### config.mk
export PLATFORM = ihp-sg13g2
export DESIGN_NAME = axi_skid_slice
export DESIGN_NICKNAME = d
export VERILOG_FILES = /design/src/rtl/axi_skid_slice.sv
export SDC_FILE = /design/constraint.sdc
export NUM_CORES = 1
export LEC_CHECK = 0
export ABC_AREA = 1
export BUFFER_PORTS_ARGS = -buffer_cell sg13g2_buf_2
export CORE_AREA = 18 18 81 84
export CTS_CLUSTER_DIAMETER = 150
export DETAILED_ROUTE_END_ITERATION = 10
export DIE_AREA = 0 0 99 102
export MAX_ROUTING_LAYER = Metal4
export PLACE_DENSITY = 0.69
export SYNTH_ARGS = -nofsm -noshare
export SYNTH_HDL_FRONTEND = slang
export SYNTH_SLANG_ARGS = --single-unit
export TNS_END_PERCENT = 30
### constraint.sdc
create_clock -name aclk_i -period 1 [get_ports aclk_i]
set_clock_uncertainty 0.2 [all_clocks]
set_input_delay 0 -clock aclk_i [delete_from_list [all_inputs] [get_ports aclk_i]]
set_output_delay 0 -clock aclk_i [all_outputs]
set_load 0.1 [all_outputs]
### src/rtl/axi_skid_slice.sv
// axi_skid_slice: two-entry valid/ready register slice with fully registered outputs.
// A main register drives data_o; a skid register absorbs the beat accepted on the
// edge where downstream stalls. ready_o comes straight from a flop, which breaks
// the combinational ready path between the two sides.
// Optional feature macro: AXI_SKID_BEAT_CNT_EN adds a 16-bit wrapping output
// beat counter on beat_cnt_o.
module axi_skid_slice #(
    parameter int unsigned DWIDTH = 8
) (
    input  logic              aclk_i,
    input  logic              aresetn_i,
    input  logic              valid_i,
    input  logic [DWIDTH-1:0] data_i,
    output logic              ready_o,
    output logic              valid_o,
    output logic [DWIDTH-1:0] data_o,
`ifdef AXI_SKID_BEAT_CNT_EN
    output logic [15:0]       beat_cnt_o,
`endif
    input  logic              ready_i
);

    typedef enum logic [1:0] {
        StEmpty = 2'd0,
        StBusy  = 2'd1,
        StFull  = 2'd2
    } state_e;

    state_e            state_q, state_d;
    logic [DWIDTH-1:0] data_q, data_d;
    logic [DWIDTH-1:0] skid_q, skid_d;
    logic              ready_q, ready_d;
    logic              valid_q, valid_d;
    logic              in_xfer;
    logic              out_xfer;

    assign in_xfer  = valid_i && ready_q;
    assign out_xfer = valid_q && ready_i;

    // Next-state and payload routing between upstream, main and skid registers.
    always_comb begin
        state_d = state_q;
        data_d  = data_q;
        skid_d  = skid_q;
        case (state_q)
            StEmpty: begin
                if (in_xfer) begin
                    state_d = StBusy;
                    data_d  = data_i;
                end
            end
            StBusy: begin
                if (in_xfer && out_xfer) begin
                    data_d = data_i;
                end else if (in_xfer) begin
                    // Downstream stalled: park the new beat, keep data_o stable.
                    state_d = StFull;
                    skid_d  = data_i;
                end else if (out_xfer) begin
                    state_d = StEmpty;
                end
            end
            StFull: begin
                // ready_o is low here, so only the output side can move.
                if (out_xfer) begin
                    state_d = StBusy;
                    data_d  = skid_q;
                end
            end
            default: begin
                state_d = StEmpty;
            end
        endcase
        ready_d = (state_d != StFull);
        valid_d = (state_d != StEmpty);
    end

    // All slice state, cleared asynchronously; ready_q stays low until the first edge.
    always_ff @(posedge aclk_i or negedge aresetn_i) begin
        if (!aresetn_i) begin
            state_q <= StEmpty;
            data_q  <= '0;
            skid_q  <= '0;
            ready_q <= 1'b0;
            valid_q <= 1'b0;
        end else begin
            state_q <= state_d;
            data_q  <= data_d;
            skid_q  <= skid_d;
            ready_q <= ready_d;
            valid_q <= valid_d;
        end
    end

    assign ready_o = ready_q;
    assign valid_o = valid_q;
    assign data_o  = data_q;

`ifdef AXI_SKID_BEAT_CNT_EN
    logic [15:0] beat_cnt_q, beat_cnt_d;

    // Count output transfers; natural 16-bit wrap.
    always_comb begin
        beat_cnt_d = beat_cnt_q;
        if (out_xfer) begin
            beat_cnt_d = beat_cnt_q + 16'd1;
        end
    end

    // Beat counter register.
    always_ff @(posedge aclk_i or negedge aresetn_i) begin
        if (!aresetn_i) begin
            beat_cnt_q <= '0;
        end else begin
            beat_cnt_q <= beat_cnt_d;
        end
    end

    assign beat_cnt_o = beat_cnt_q;
`endif

endmodule

== Yosys cells after proc, flatten, opt, wreduce, memory -nomap -nowiden ==
Cells that the tools add are included.

* Output and inout bits: 10
* Register bits: 20
* Logic and storage cells: 30

* Equality and inequality tests: 6
* Reductions and logical operators: 8
* Bitwise operators: 1
* Mux-type cells: 10

{| class="wikitable"
|+ Operators by type and width
! operator !! count
|-
| $mux 8 || 3
|-
| $pmux 8 s3 || 1
|-
| $mux 2 || 5
|-
| $ne 2x2->1 const B || 4
|-
| $pmux 2 s3 || 1
|-
| $reduce_and 4->1 || 1
|-
| $logic_and 1x1->1 || 3
|-
| $reduce_and 3->1 || 1
|-
| $reduce_bool 3->1 || 1
|-
| $eq 2x1->1 const B || 1
|-
| $eq 2x2->1 const B || 1
|-
| $logic_not 2->1 || 1
|-
| $reduce_bool 2->1 || 1
|-
| $not 1->1 || 1
|}

== Longest topological paths before layout ==
Gate-level depths: netlist of run 1.

* Depth after elaboration: 6
* Mapped depth: 7
* Gate-level depth less buffers: 6

== Worst setup path before layout of run 1 ==
No wires, ideal clock.

* Path kind: register -> register
* Start: register ready_q (netlist: ready_o)
* End: register data_q[0] (netlist: data_o[0])
* Stages on the path, launching flop included: 7
* Arrival time: 0.980 ns
* Data required time: 0.679 ns
* Setup slack: -0.301 ns
* Buffers on the path: 0
* Library setup time: 0.121 ns
* Cells stage by stage: dfrbpq_1 -> nand2_1 -> nor2_2 -> nand2_2 -> nand2_2 -> nand2_1 -> nand2_1

* Word-level cells in the longest chain between the ends: 4
* Elaborated cells on any way between the ends: 5
* Those cells by class: 2 x eq/ne; 3 x reduce/logical

{| class="wikitable"
|+ RTL lines
! element !! line !! RTL
|-
| start: declaration || 32 || <nowiki>logic ready_q, ready_d;</nowiki>
|-
| start signal: assignment || 90 || <nowiki>ready_q <= ready_d;</nowiki>
|-
| $logic_and 1x1->1 * || 37 || <nowiki>assign in_xfer = valid_i && ready_q;</nowiki>
|-
| $logic_and 1x1->1 || 53 || <nowiki>if (in_xfer && out_xfer) begin</nowiki>
|-
| $ne 2x2->1 (no source line) || n/a ||
|-
| $reduce_and 4->1 (no source line) * || n/a ||
|-
| end signal: assignment || 88 || <nowiki>data_q <= data_d;</nowiki>
|-
| end: declaration || 30 || <nowiki>logic [DWIDTH-1:0] data_q, data_d;</nowiki>
|}

Mark *: on every way between the ends. The rest lies on a longest branch, timed or not.
A chain may end at the register's enable or synchronous reset.

== Final worst setup path of run 1 ==
* Start: register state_q[0]
* End: register data_q[7] (netlist: data_o[7])

* Word-level cells in the longest chain between the ends: 3
* Elaborated cells on any way between the ends: 9
* Those cells by class: 5 x eq/ne; 1 x mux; 3 x reduce/logical

{| class="wikitable"
|+ RTL lines
! element !! line !! RTL
|-
| start: declaration || 29 || <nowiki>state_e state_q, state_d;</nowiki>
|-
| start signal: assignment || 81 || <nowiki>state_q <= StEmpty;</nowiki>
|-
| start signal: assignment || 87 || <nowiki>state_q <= state_d;</nowiki>
|-
| $eq 2x1->1 (tied with other cells) || 45 || <nowiki>case (state_q)</nowiki>
|-
| $ne 2x2->1 (no source line) / $reduce_bool 3->1 (equally long branches) || n/a ||
|-
| $reduce_and 4->1 (no source line) || n/a ||
|}

Several ways; a longest one is shown, not always the timed one.

==> results of run 1 <==
## power by group through the flow
stage / registers, uW / logic [uW] / clock network [uW]
floorplan: 2330 / 460 / 0
global placement: 1710 / 1420 / 0
detailed placement: 1720 / 1440 / 0
CTS: 1700 / 1470 / 314
global route: 1730 / 1740 / 350
finish: 1700 / 1620 / 304
## metrics by stage
step / setup WS, ns / total power, uW / std cells / TNS (ns) / hold WS [ns]
floorplan: -0.112 / 2790 / 107 / -1.84 / -0.103
detailed placement: -0.0101 / 3160 / 140 / -0.0101 / -0.00991
finish: -0.00456 / 3630 / 161 / -0.00797 / -0.0692
global route: -0.0612 / 3820 / 161 / -0.366 / -0.0635
CTS: 0.00772 / 3480 / 157 / 0 / -0.108
global placement: 0.0217 / 3130 / 140 / 0 / -0.0139
## worst min-delay path by stage
stage	endpoint	slack, ns	cells after the start
floorplan	data_o[0]	-0.10	0
global placement	skid_q[4]	-0.01	3
detailed placement	skid_q[1]	-0.01	3
CTS	ready_o	-0.11	3
global route	ready_o	-0.06	3
finish	ready_o	-0.07	3
## flip-flops by register name (all words and copies together), names as in the netlist
name and flops:
state_q 2, data_o 8, valid_o 1, ready_o 1
skid_q 8
## logic make-up (layout without fill, tap and decap cells)
family	Yosys count	in the layout	synth area share
AOI/OAI and AO/OA	19	19	0.104
DFF	20	20	0.584
and+or+nand+nor	53	53	0.254
buffers and inverters	15	69	0.0584
## worst reg2reg max path, stage by stage (launching register included)
cell and delay (ns):
dfrbpq_1 0.20, buf_2 0.09, nor2_2 0.08, buf_2 0.12, buf_1 0.08, o21ai_1 0.05
nand2_1 0.04, nand2_1 0.04
## cell usage after synthesis
master     n  area (um2)
a21oi_1    8        72.6
a22oi_1    1        10.8
buf_1      1        7.26
buf_4      1        14.5
dfrbpq_1  20         980
inv_1     12        65.3
inv_4      1        10.9
nand2_1   32         232
nand2_2    4        43.5
nand3_1    8        72.6
nor2_1     6        43.5
nor2_2     2        21.8
nor2b_2    1        12.7
o21ai_1   10        90.7
## metal layers
layer   vias to the layer above  wire [um]
Metal1                      461          -
Metal2                      355       1890
Metal3                        8       1130
Metal4                        0         28
Metal5                        -          0
## layout make-up
cell class,count,share of cell area
Sequential cell,20,0.429
Multi-Input combinational cell,72,0.278
Timing Repair Buffer,48,0.230
Inverter,13,0.0339
Clock buffer,8,0.0292
## repair_timing
action	4_1_cts	5_1_grt
resized for setup	1	19
endpoints found under the setup margin	1	18
hold endpoints to repair	24	12
setup buffers	0	4
pin swaps	0	8
cloned	0	0
==> reports/summary.log, run 1 <==
INFO  layout         layout.cells.most_common=buf_2
INFO  floorplan      ioPinCount=22
INFO  synth          synth_seq_area_share=0.584
INFO  route          detail_route.wirelength=3.05mm
INFO  place          dpl.hpwl=2.23mm
INFO  sta            achievable-frequency=995MHz
INFO  sta            rsz0062_at_grt=yes
INFO  worst_setup_path cell_breakdown_of_the_critical_path=buf_2 > nor2_2 > buf_2 > buf_1 > o21ai_1 > nand2_1 > nand2_1
INFO  cts            cts_root_buffer=buf_2
INFO  global_routing grt_antenna_before_repair=0
INFO  worst_setup_path crit_required=0.88ns
INFO  min_path       timing.hold.worst.class=in -> reg
INFO  worst_setup_path r2r.worst_path.cells=7
INFO  place          place.gp.congestion=0.570
INFO  layout         multi_input_comb_area=639um2
INFO  route          ant_nets=0
INFO  synth          synth_warnings=1
INFO  worst_setup_path cp.depth=7
INFO  job            timing.max_cap.violations=0
INFO  power_and_ir_drop power.density=1580nW/um2
INFO  power_and_ir_drop sequentialPowerShare=0.470
INFO  layout         n_antenna_cell=0
INFO  floorplan      fp.coreArea=4010um2
INFO  worst_setup_path timing.reg2reg.setup_slack=-0.005ns
INFO  route          vias=824
INFO  sta            whs=-0.0692ns
INFO  worst_setup_path slowest_delay=0.20ns
INFO  power_and_ir_drop p_sw_frac=0.388
INFO  power_and_ir_drop p_sw=1410uW
INFO  cts            cts_tree=built
INFO  synth          synth_seq_cells=20
INFO  layout         area.sequential=985um2
INFO  worst_setup_path cp-startpoint=state_q[0]
INFO  global_routing global_route.usage.total=0.0621
INFO  sta            drv_fanout=0
INFO  power_and_ir_drop p_comb_frac=0.446
INFO  cts            htreeDepth=2
INFO  place          placedInstanceArea=1970um2
INFO  sta            finalCriticalPeriod=1.00ns
INFO  worst_setup_path r2r_startpoint=state_q[0]
INFO  synth          synthesis.area_per_instance=15.7um2
INFO  status         violations=hold timing, setup timing
INFO  floorplan      initial_utilization=0.419
INFO  worst_setup_path worst_setup_path_endpoint=data_o[7]
INFO  route          detailedRoute.firstPassIterationCount=4
INFO  route          dr_drc_count=0
INFO  layout         mostFrequentLayoutCells=buf_2 (34), nand2_1 (23), dfrbpq_1 (17), nand2_2 (13), inv_1 (11)
INFO  worst_setup_path crit_path_max_fanout=4
INFO  layout         stdcell_area=2300um2
INFO  cts            ctsLongestPathBuffers=2
INFO  cts            insertion_delay_of_the_later_clocked_pin_in_the_worst_skew_pair=0.19ns
INFO  power_and_ir_drop share_clk_of_total_power=0.084
INFO  sta            setup_viol_count_final=3
INFO  sta            post-route-worst-setup-slack=-0.00456ns
INFO  worst_setup_path cp_num_buf_inv=3
INFO  synth          synth.cell_area=1680um2
INFO  layout         area_growth_syn_to_layout=37.0%
INFO  route          avgViaCountPerCell=5.12
INFO  global_routing wire_length_of_the_first_global_routing_pass=4.92mm
INFO  worst_setup_path crit_family=buffers and inverters
INFO  worst_setup_path worstSetupStartpointType=flop
INFO  floorplan      die_outline_area=10100um2
INFO  power_and_ir_drop cellLeakagePower=0.120uW
INFO  worst_setup_path worst_r2r_endpoint=data_o[7]
INFO  layout         post_route_cells_drive_above_1_share=0.373
INFO  floorplan      num_tap_cells=0
INFO  sta            final_max_slew_viol_count=0
INFO  sta            worstMarginPinSlew=0.215ns
INFO  sta            final_period_utilization=1.00
INFO  power_and_ir_drop vdd_ir_drop_max=0.00619V
INFO  cts            cts_buffers=5
INFO  synth          syn_nets=119
INFO  layout         utilization=0.573
INFO  global_routing metal3_track_utilization_from_global_routing=0.0602
INFO  synth          netlist_instances=107
INFO  worst_setup_path critPathArrivalTime=0.88ns
INFO  sta            report.final.hold_viol_count=12
INFO  global_routing vias_in_the_first_global_route=849
INFO  worst_setup_path crit_path_end_kind=flop
INFO  layout         num-nets-final=172
INFO  worst_setup_path timing.setup.critical_path_class=reg -> reg
INFO  floorplan      die-height=102um
INFO  sta            max-slew-margin-rel=0.914
INFO  cts            cts-hold-fix-buffers=9
INFO  place          place.port_buffers=21
INFO  global_routing grt_busiest_layer=Metal2
INFO  status         status=complete, but fails checks
INFO  layout         filler_cell_count=230
INFO  route          detailedRoute.firstIterationViolations=34
INFO  power_and_ir_drop internal-power=2220uW
INFO  floorplan      num_rows=17
INFO  global_routing grtUsagemetal4=0
INFO  global_routing overflow_left_after_global_routing=0
INFO  global_routing gr-usage-metal2=0.126
INFO  synth          synth_cell_types=14
INFO  route          wl_per_cell=19.0um
INFO  cts            clkTransAtPathRegs=0.06ns
INFO  floorplan      die-width=99um
INFO  cts            clock-sinks=20
INFO  global_routing grt_max_degree=9
INFO  min_path       hold_start=ready_i
INFO  worst_setup_path cpMaxStageDelayCell=dfrbpq_1
(Power assumes the default switching activity.)
==> inputs of run 2 (changes only) <==
==> constraint.sdc (replaced) <==
create_clock -name aclk_i -period 1 [get_ports aclk_i]
set_clock_uncertainty 0.2 [all_clocks]
set_input_delay 0 -clock aclk_i [delete_from_list [all_inputs] [get_ports aclk_i]]
set_output_delay 0 -clock aclk_i [all_outputs]
set_load 0.05 [all_outputs]
==> run 2 against run 1 <==
  * The flow still finishes with violations (hold timing, setup timing)
  * Final cell count shrank 3.1%
  * Sequential power is essentially flat
  * Critical path type is now in -> reg
  * Sequential share of layout area grew 0.21 points
  * Worst setup slack got worse by 0.0081 ns
==> reports/summary.log, run 2 (same netlist as run 1, synthesis figures left out) <==
INFO  sta            worstMarginPinSlew=0.232ns [+0.0172 ns]
INFO  job            timing.max_cap.violations=0 [unchanged]
INFO  floorplan      die-width=99um [unchanged]
INFO  floorplan      num_rows=17 [unchanged]
INFO  route          detailedRoute.firstIterationViolations=38 [+12%]
INFO  layout         mostFrequentLayoutCells=buf_2 (28), nand2_1 (26), dfrbpq_1 (16), inv_1 (11)
INFO  route          dr_drc_count=0 [unchanged]
INFO  place          placedInstanceArea=1980um2 [+0.37%]
INFO  worst_setup_path crit_required=0.88ns [about the same]
INFO  place          place.gp.congestion=0.569 [-0.19%]
INFO  layout         stdcell_area=2290um2 [-0.32%]
INFO  layout         num-nets-final=168 [-2.3%]
INFO  route          detail_route.wirelength=3.18mm [+4.1%]
INFO  cts            clock-sinks=20 [unchanged]
INFO  sta            whs=-0.0664ns [+0.00280 ns]
INFO  cts            ctsLongestPathBuffers=2 [unchanged]
INFO  sta            max-slew-margin-rel=0.907 [-0.00687]
INFO  layout         area_growth_syn_to_layout=36.5%
INFO  floorplan      die-height=102um [unchanged]
INFO  power_and_ir_drop cellLeakagePower=0.123uW [+2.7%]
INFO  sta            rsz0062_at_grt=yes
INFO  global_routing grt_max_degree=9 [unchanged]
INFO  worst_setup_path timing.setup.critical_path_class=in -> reg
INFO  sta            post-route-worst-setup-slack=-0.0127ns [-0.00812 ns]
INFO  sta            finalCriticalPeriod=1.01ns [+0.00812 ns]
INFO  layout         post_route_cells_drive_above_1_share=0.353 [-0.0201]
INFO  cts            cts-hold-fix-buffers=10 [+1]
INFO  sta            final_period_utilization=1.01 [+0.00812]
INFO  layout         layout.cells.most_common=buf_2
INFO  worst_setup_path crit_path_max_fanout=3 [-1]
INFO  worst_setup_path critPathArrivalTime=0.90ns [+0.02 ns]
INFO  place          dpl.hpwl=2.27mm [+1.7%]
INFO  route          dr_wl_metal4=29um [+3.6%]
INFO  cts            insertion_delay_of_the_later_clocked_pin_in_the_worst_skew_pair=0.19ns [about the same]
INFO  floorplan      ioPinCount=22 [unchanged]
INFO  layout         n_antenna_cell=0 [unchanged]
INFO  cts            cts_buffers=5 [unchanged]
INFO  route          detailedRoute.firstPassIterationCount=4 [unchanged]
INFO  route          avgViaCountPerCell=5.45 [+6.5%]
INFO  sta            report.final.hold_viol_count=3 [-9]
INFO  power_and_ir_drop vdd_ir_drop_max=0.0130V [+110%]
INFO  min_path       timing.hold.worst.class=in -> reg
INFO  layout         utilization=0.571 [-0.00181]
INFO  cts            cts_root_buffer=buf_2
INFO  floorplan      die_outline_area=10100um2 [unchanged]
INFO  worst_setup_path crit_path_end_kind=flop
INFO  global_routing vias_in_the_first_global_route=858 [+1.1%]
INFO  place          place.port_buffers=21 [unchanged]
INFO  sta            final_max_slew_viol_count=0 [unchanged]
INFO  global_routing overflow_left_after_global_routing=0 [unchanged]
INFO  power_and_ir_drop power.density=1440nW/um2 [-8.7%]
INFO  route          ant_nets=0 [unchanged]
INFO  place          pre_cts_ws=0.0168ns [+0.0269 ns]
INFO  route          metal3RoutedLength=1.27mm [+12%]
INFO  floorplan      initial_utilization=0.419 [unchanged]
INFO  cts            clkTransAtPathRegs=0.06ns [about the same]
INFO  global_routing wire_length_of_the_first_global_routing_pass=4.99mm [+1.3%]
INFO  floorplan      fp.coreArea=4010um2 [unchanged]
INFO  route          wl_per_cell=20.4um [+7.4%]
INFO  route          vias=850 [+3.2%]
INFO  route          wirelength_metal2=1.88mm [-0.53%]
INFO  global_routing grt_antenna_before_repair=0 [unchanged]
INFO  global_routing global_route.usage.total=0.0636 [+0.00158]
INFO  sta            setup_viol_count_final=2 [-1]
INFO  sta            drv_fanout=0 [unchanged]
INFO  status         violations=hold timing, setup timing
INFO  sta            achievable-frequency=987MHz [-0.80%]
INFO  cts            cts_tree=built
INFO  power_and_ir_drop finalPower=3300uW [-8.9%]
INFO  floorplan      num_tap_cells=0 [unchanged]
INFO  worst_setup_path worstSetupStartpointType=input pin
INFO  status         status=complete, but fails checks
INFO  cts            htreeDepth=2 [unchanged]
run 2: cell types whose count changed in the layout (fill, tap and decap cells not counted), sizes merged:
cell         delta
buf             -6
dlygate4sd3     +1
run 2: metal layers:
metal,global-route usage,share of wire,vias up
Metal4,0,0.0091,0
Metal5,-,0,-
Metal2,0.118,0.59,390
Metal1,-,-,452
Metal3,0.0710,0.40,8
run 2: timing repair:
action	4_1_cts	5_1_grt
endpoints found under the hold margin	24	7
setup buffers	0	1
gates resized for setup	1	14
pin swaps	0	6
endpoints found under the setup margin	7	20
run 2: per-stage QoR:
stage	instances	setup TNS (ns)
3_5_place_dp	138	0
4_1_cts	155	0
2_1_floorplan	107	-0.371
5_1_grt	156	-0.206
3_3_place_gp	138	0
6_report	156	-0.0187
run 2: area by class of cell:
class,instances,area [um2]
Timing Repair Buffer,44,539
Fill cell,220,1720
Inverter,13,78.0
Multi-Input combinational cell,72,628
Sequential cell,20,987
Clock buffer,7,59.9
run 2: path summary, 6_finish.rpt:
kind / depth (start not counted) / endpoint / slack (ns) / start
min in group asynchronous: 2 / data_o[6] / 0.20 / aresetn_i
setup reg to reg: 6 / data_o[1] / 0 / state_q[0]
setup / recovery: 9 / valid_o / -0.01 / ready_i
max in group asynchronous: 3 / skid_q[7] / 0.10 / aresetn_i
hold / removal: 6 / skid_q[3] / -0.07 / valid_i
hold reg to reg: 2 / skid_q[0] / 0.10 / skid_q[0]
run 2: critical path: stages:
cell and delay, ns:
dlygate4sd3_1 0.36, buf_2 0.09, nand2_2 0.05, nand2_1 0.07, nand2_2 0.05, nand2_2 0.08, buf_2 0.10, nor2b_2 0.05
nand2_1 0.04
run 2: where the power goes:
part | internal [uW] | total (uW) | switching [uW]
registers | 1600 | 1720 | 124
logic | 504 | 1290 | 789
clock network | 122 | 289 | 167
==> inputs of run 3 (changes only) <==
--- a/config.mk
+++ b/config.mk
@@ -12,7 +12,8 @@
 export DETAILED_ROUTE_END_ITERATION = 10
 export DIE_AREA = 0 0 99 102
 export MAX_ROUTING_LAYER = Metal4
-export PLACE_DENSITY = 0.69
+export PLACE_DENSITY_LB_ADDON = 0.3
+export REMOVE_ABC_BUFFERS = 1
 export SYNTH_ARGS = -nofsm -noshare
 export SYNTH_HDL_FRONTEND = slang
 export SYNTH_SLANG_ARGS = --single-unit
==> run 3 against run 2 <==
  * The run ends with hold timing unresolved
  * Global-route usage shrank 0.23 points
  * Clock-buffer cell count is 2 lower
  * Core utilization decreased by 0.27 points
  * Critical path type is now reg -> reg
  * Critical endpoint is now data_o[2]
  * Worst setup slack gained 0.037 ns
  * Register-to-register slack improved by 0.02 ns
  * Critical path depth shrank 2
  * Clock power shrank 9.7%
  * Via count fell by 5.3%
  * Die area unchanged
  * Cell area is 0.48% lower
  * Total power decreased by 1.2%
==> reports/summary.log, run 3 (same netlist as run 1, synthesis figures left out) <==
INFO  route          detailedRoute.firstPassIterationCount=4 [unchanged]
INFO  floorplan      die-width=99um [unchanged]
INFO  sta            final_period_utilization=0.976 [-0.0366]
INFO  route          avgViaCountPerCell=5.16 [-5.3%]
INFO  worst_setup_path critPathArrivalTime=0.86ns [-0.04 ns]
INFO  worst_setup_path timing.setup.critical_path_class=reg -> reg
INFO  place          place.port_buffers=21 [unchanged]
INFO  cts            cts_root_buffer=buf_2
INFO  cts            ctsLongestPathBuffers=2 [unchanged]
INFO  worst_setup_path cp_num_buf_inv=1 [-2]
INFO  route          ant_nets=0 [unchanged]
INFO  layout         mostFrequentLayoutCells=buf_2 (32), nand2_1 (21), dfrbpq_1 (16), nand2_2 (15), inv_1 (11)
INFO  layout         layout.cells.most_common=buf_2
INFO  worst_setup_path worst_setup_path_endpoint=data_o[2]
INFO  route          detailedRoute.firstIterationViolations=36 [-5.3%]
INFO  power_and_ir_drop p_sw=1080uW [+0.14%]
INFO  worst_setup_path cp.depth=7 [-2]
INFO  sta            report.final.hold_viol_count=9 [+6]
INFO  cts            clkTransAtPathRegs=0.06ns [about the same]
INFO  cts            cts_buffers=5 [unchanged]
INFO  sta            rsz0062_at_grt=yes
INFO  global_routing grt_max_degree=9 [unchanged]
INFO  floorplan      fp.coreArea=4010um2 [unchanged]
INFO  cts            insertion_delay_of_the_later_clocked_pin_in_the_worst_skew_pair=0.19ns [about the same]
INFO  worst_setup_path crit_required=0.88ns [about the same]
INFO  cts            cts-hold-fix-buffers=9 [-1]
INFO  power_and_ir_drop p_comb_frac=0.392 [about the same]
INFO  worst_setup_path crit_family=simple AND/OR/NAND/NOR gates
INFO  status         violations=hold timing
INFO  floorplan      num_rows=17 [unchanged]
INFO  layout         post_route_cells_drive_above_1_share=0.410 [+0.0577]
INFO  global_routing global_route.usage.total=0.0613 [-0.00230]
INFO  sta            final.setup.tns=0ns [+0.0187 ns]
INFO  worst_setup_path crit_path_frequent_cell=nand2_2
INFO  worst_setup_path cell_breakdown_of_the_critical_path=nand2_2 > nor2_2 > nand2_2 > nand2_2 > buf_8 > nand2_2 > nand2_1
INFO  floorplan      die-height=102um [unchanged]
INFO  sta            achievable-frequency=1020MHz [+3.8%]
INFO  layout         utilization=0.569 [-0.00272]
INFO  global_routing grt_antenna_before_repair=0 [unchanged]
INFO  sta            worstMarginPinSlew=0.140ns [-0.0924 ns]
INFO  place          post-place-cells=137 [-0.72%]
INFO  place          dpl.hpwl=2.34mm [+2.9%]
INFO  cts            clock-sinks=20 [unchanged]
INFO  place          place.gp.congestion=0.580 [+1.8%]
INFO  global_routing overflow_left_after_global_routing=0 [unchanged]
INFO  power_and_ir_drop p_sw_frac=0.332 [+0.00460]
INFO  min_path       timing.hold.worst.class=in -> reg
INFO  route          detail_route.wirelength=3.06mm [-3.7%]
INFO  worst_setup_path worst_r2r_endpoint=data_o[2]
INFO  worst_setup_path cp-startpoint=ready_o
INFO  power_and_ir_drop power.density=1430nW/um2 [-0.78%]
INFO  sta            finalCriticalPeriod=0.976ns [-0.0366 ns]
INFO  worst_setup_path r2r.worst_path.cells=7 [+1]
INFO  sta            setup_viol_count_final=0 [-2]
INFO  worst_setup_path r2r_startpoint=ready_o
INFO  sta            max-slew-margin-rel=0.944 [+0.0368]
INFO  power_and_ir_drop sequentialPowerShare=0.528 [+0.007]
INFO  sta            final_max_slew_viol_count=0 [unchanged]
INFO  global_routing wire_length_of_the_first_global_routing_pass=4.84mm [-3.0%]
INFO  worst_setup_path timing.reg2reg.setup_slack=0.02ns [+0.02 ns]
INFO  cts            cts_tree=built
INFO  floorplan      num_tap_cells=0 [unchanged]
INFO  status         status=complete, but fails checks
INFO  layout         n_antenna_cell=0 [unchanged]
INFO  route          dr_drc_count=0 [unchanged]
INFO  route          wl_per_cell=19.6um [-3.7%]
INFO  floorplan      initial_utilization=0.419 [unchanged]
INFO  layout         filler_cell_count=234 [+6.4%]
INFO  floorplan      ioPinCount=22 [unchanged]
INFO  layout         num-nets-final=170 [+1.2%]
INFO  floorplan      die_outline_area=10100um2 [unchanged]
INFO  cts            htreeDepth=2 [unchanged]
INFO  global_routing vias_in_the_first_global_route=843 [-1.7%]
INFO  power_and_ir_drop finalPower=3260uW [-1.2%]
INFO  worst_setup_path worstSetupStartpointType=flop
INFO  worst_setup_path cpMaxStageDelayCell=dfrbpq_2
INFO  sta            drv_fanout=0 [unchanged]
INFO  power_and_ir_drop internal-power=2180uW [-1.9%]
INFO  job            timing.max_cap.violations=0 [unchanged]
INFO  power_and_ir_drop vdd_ir_drop_max=0.0118V [-8.9%]
INFO  layout         finalNonFillerCells=156 [unchanged]
INFO  layout         area_growth_syn_to_layout=35.9%
INFO  power_and_ir_drop share_clk_of_total_power=0.080 [-0.007]
INFO  power_and_ir_drop cellLeakagePower=0.121uW [-1.8%]
INFO  sta            whs=-0.122ns [-0.0561 ns]
INFO  worst_setup_path crit_path_end_kind=flop
INFO  worst_setup_path slowest_delay=0.21ns [-0.15 ns]
INFO  route          vias=805 [-5.3%]
INFO  worst_setup_path crit_path_max_fanout=6 [+3]
==> run 3: worst min path at each step <==
stage,endpoint,depth (start not counted),from
final,ready_o,3,ready_i
after global routing,ready_o,3,ready_i
after CTS,ready_o,3,ready_i
after detailed placement,skid_q[6],3,data_i[6]
after global placement,skid_q[2],3,data_i[2]
after floorplan,data_o[0],0,aresetn_i
==> run 3: final cells by class <==
class | instances | area [um2] | share of cell area
inverters | 13 | 78.0 | 0.0342
multi-input cells | 72 | 659 | 0.289
repair buffers | 46 | 512 | 0.224
clock buffers | 5 | 45.4 | 0.0199
flip-flops and latches | 20 | 987 | 0.433
==> run 3: power groups by stage <==
stage	Combinational, uW	Sequential [uW]	Clock, uW
floorplan	442	2000	0
CTS	1160	1710	268
detailed placement	1130	1720	0
finish	1280	1720	261
global route	1400	1740	310
global placement	1110	1700	0
==> run 3: per-layer routing <==
layer   vias up  track usage  routed length (um)
Metal1      455            -                   -
Metal2      344        0.117                1800
Metal3        6       0.0661                1240
Metal4        0            0                  20
Metal5        -            -                   0
==> run 3: tightest hold or removal path, cell delays in order <==
cell and delay (ns):
buf_2 0.07, nand2_2 0.05, a22oi_1 0.10
==> run 3: repair_timing <==
item	4_1_cts	5_1_grt
resized for setup	4	22
hold endpoints to repair	40	8
pin swaps	1	6
setup endpoints to repair	14	18
setup buffers	0	5
==> run 3: per-stage QoR <==
step	worst slack (ns)	cell area [um2]
5_1_grt	-0.0381	2280
4_1_cts	-0.00146	2160
6_report	0.0239	2280
3_3_place_gp	0.0216	1960
3_5_place_dp	-0.00806	1960
2_1_floorplan	-0.123	1660
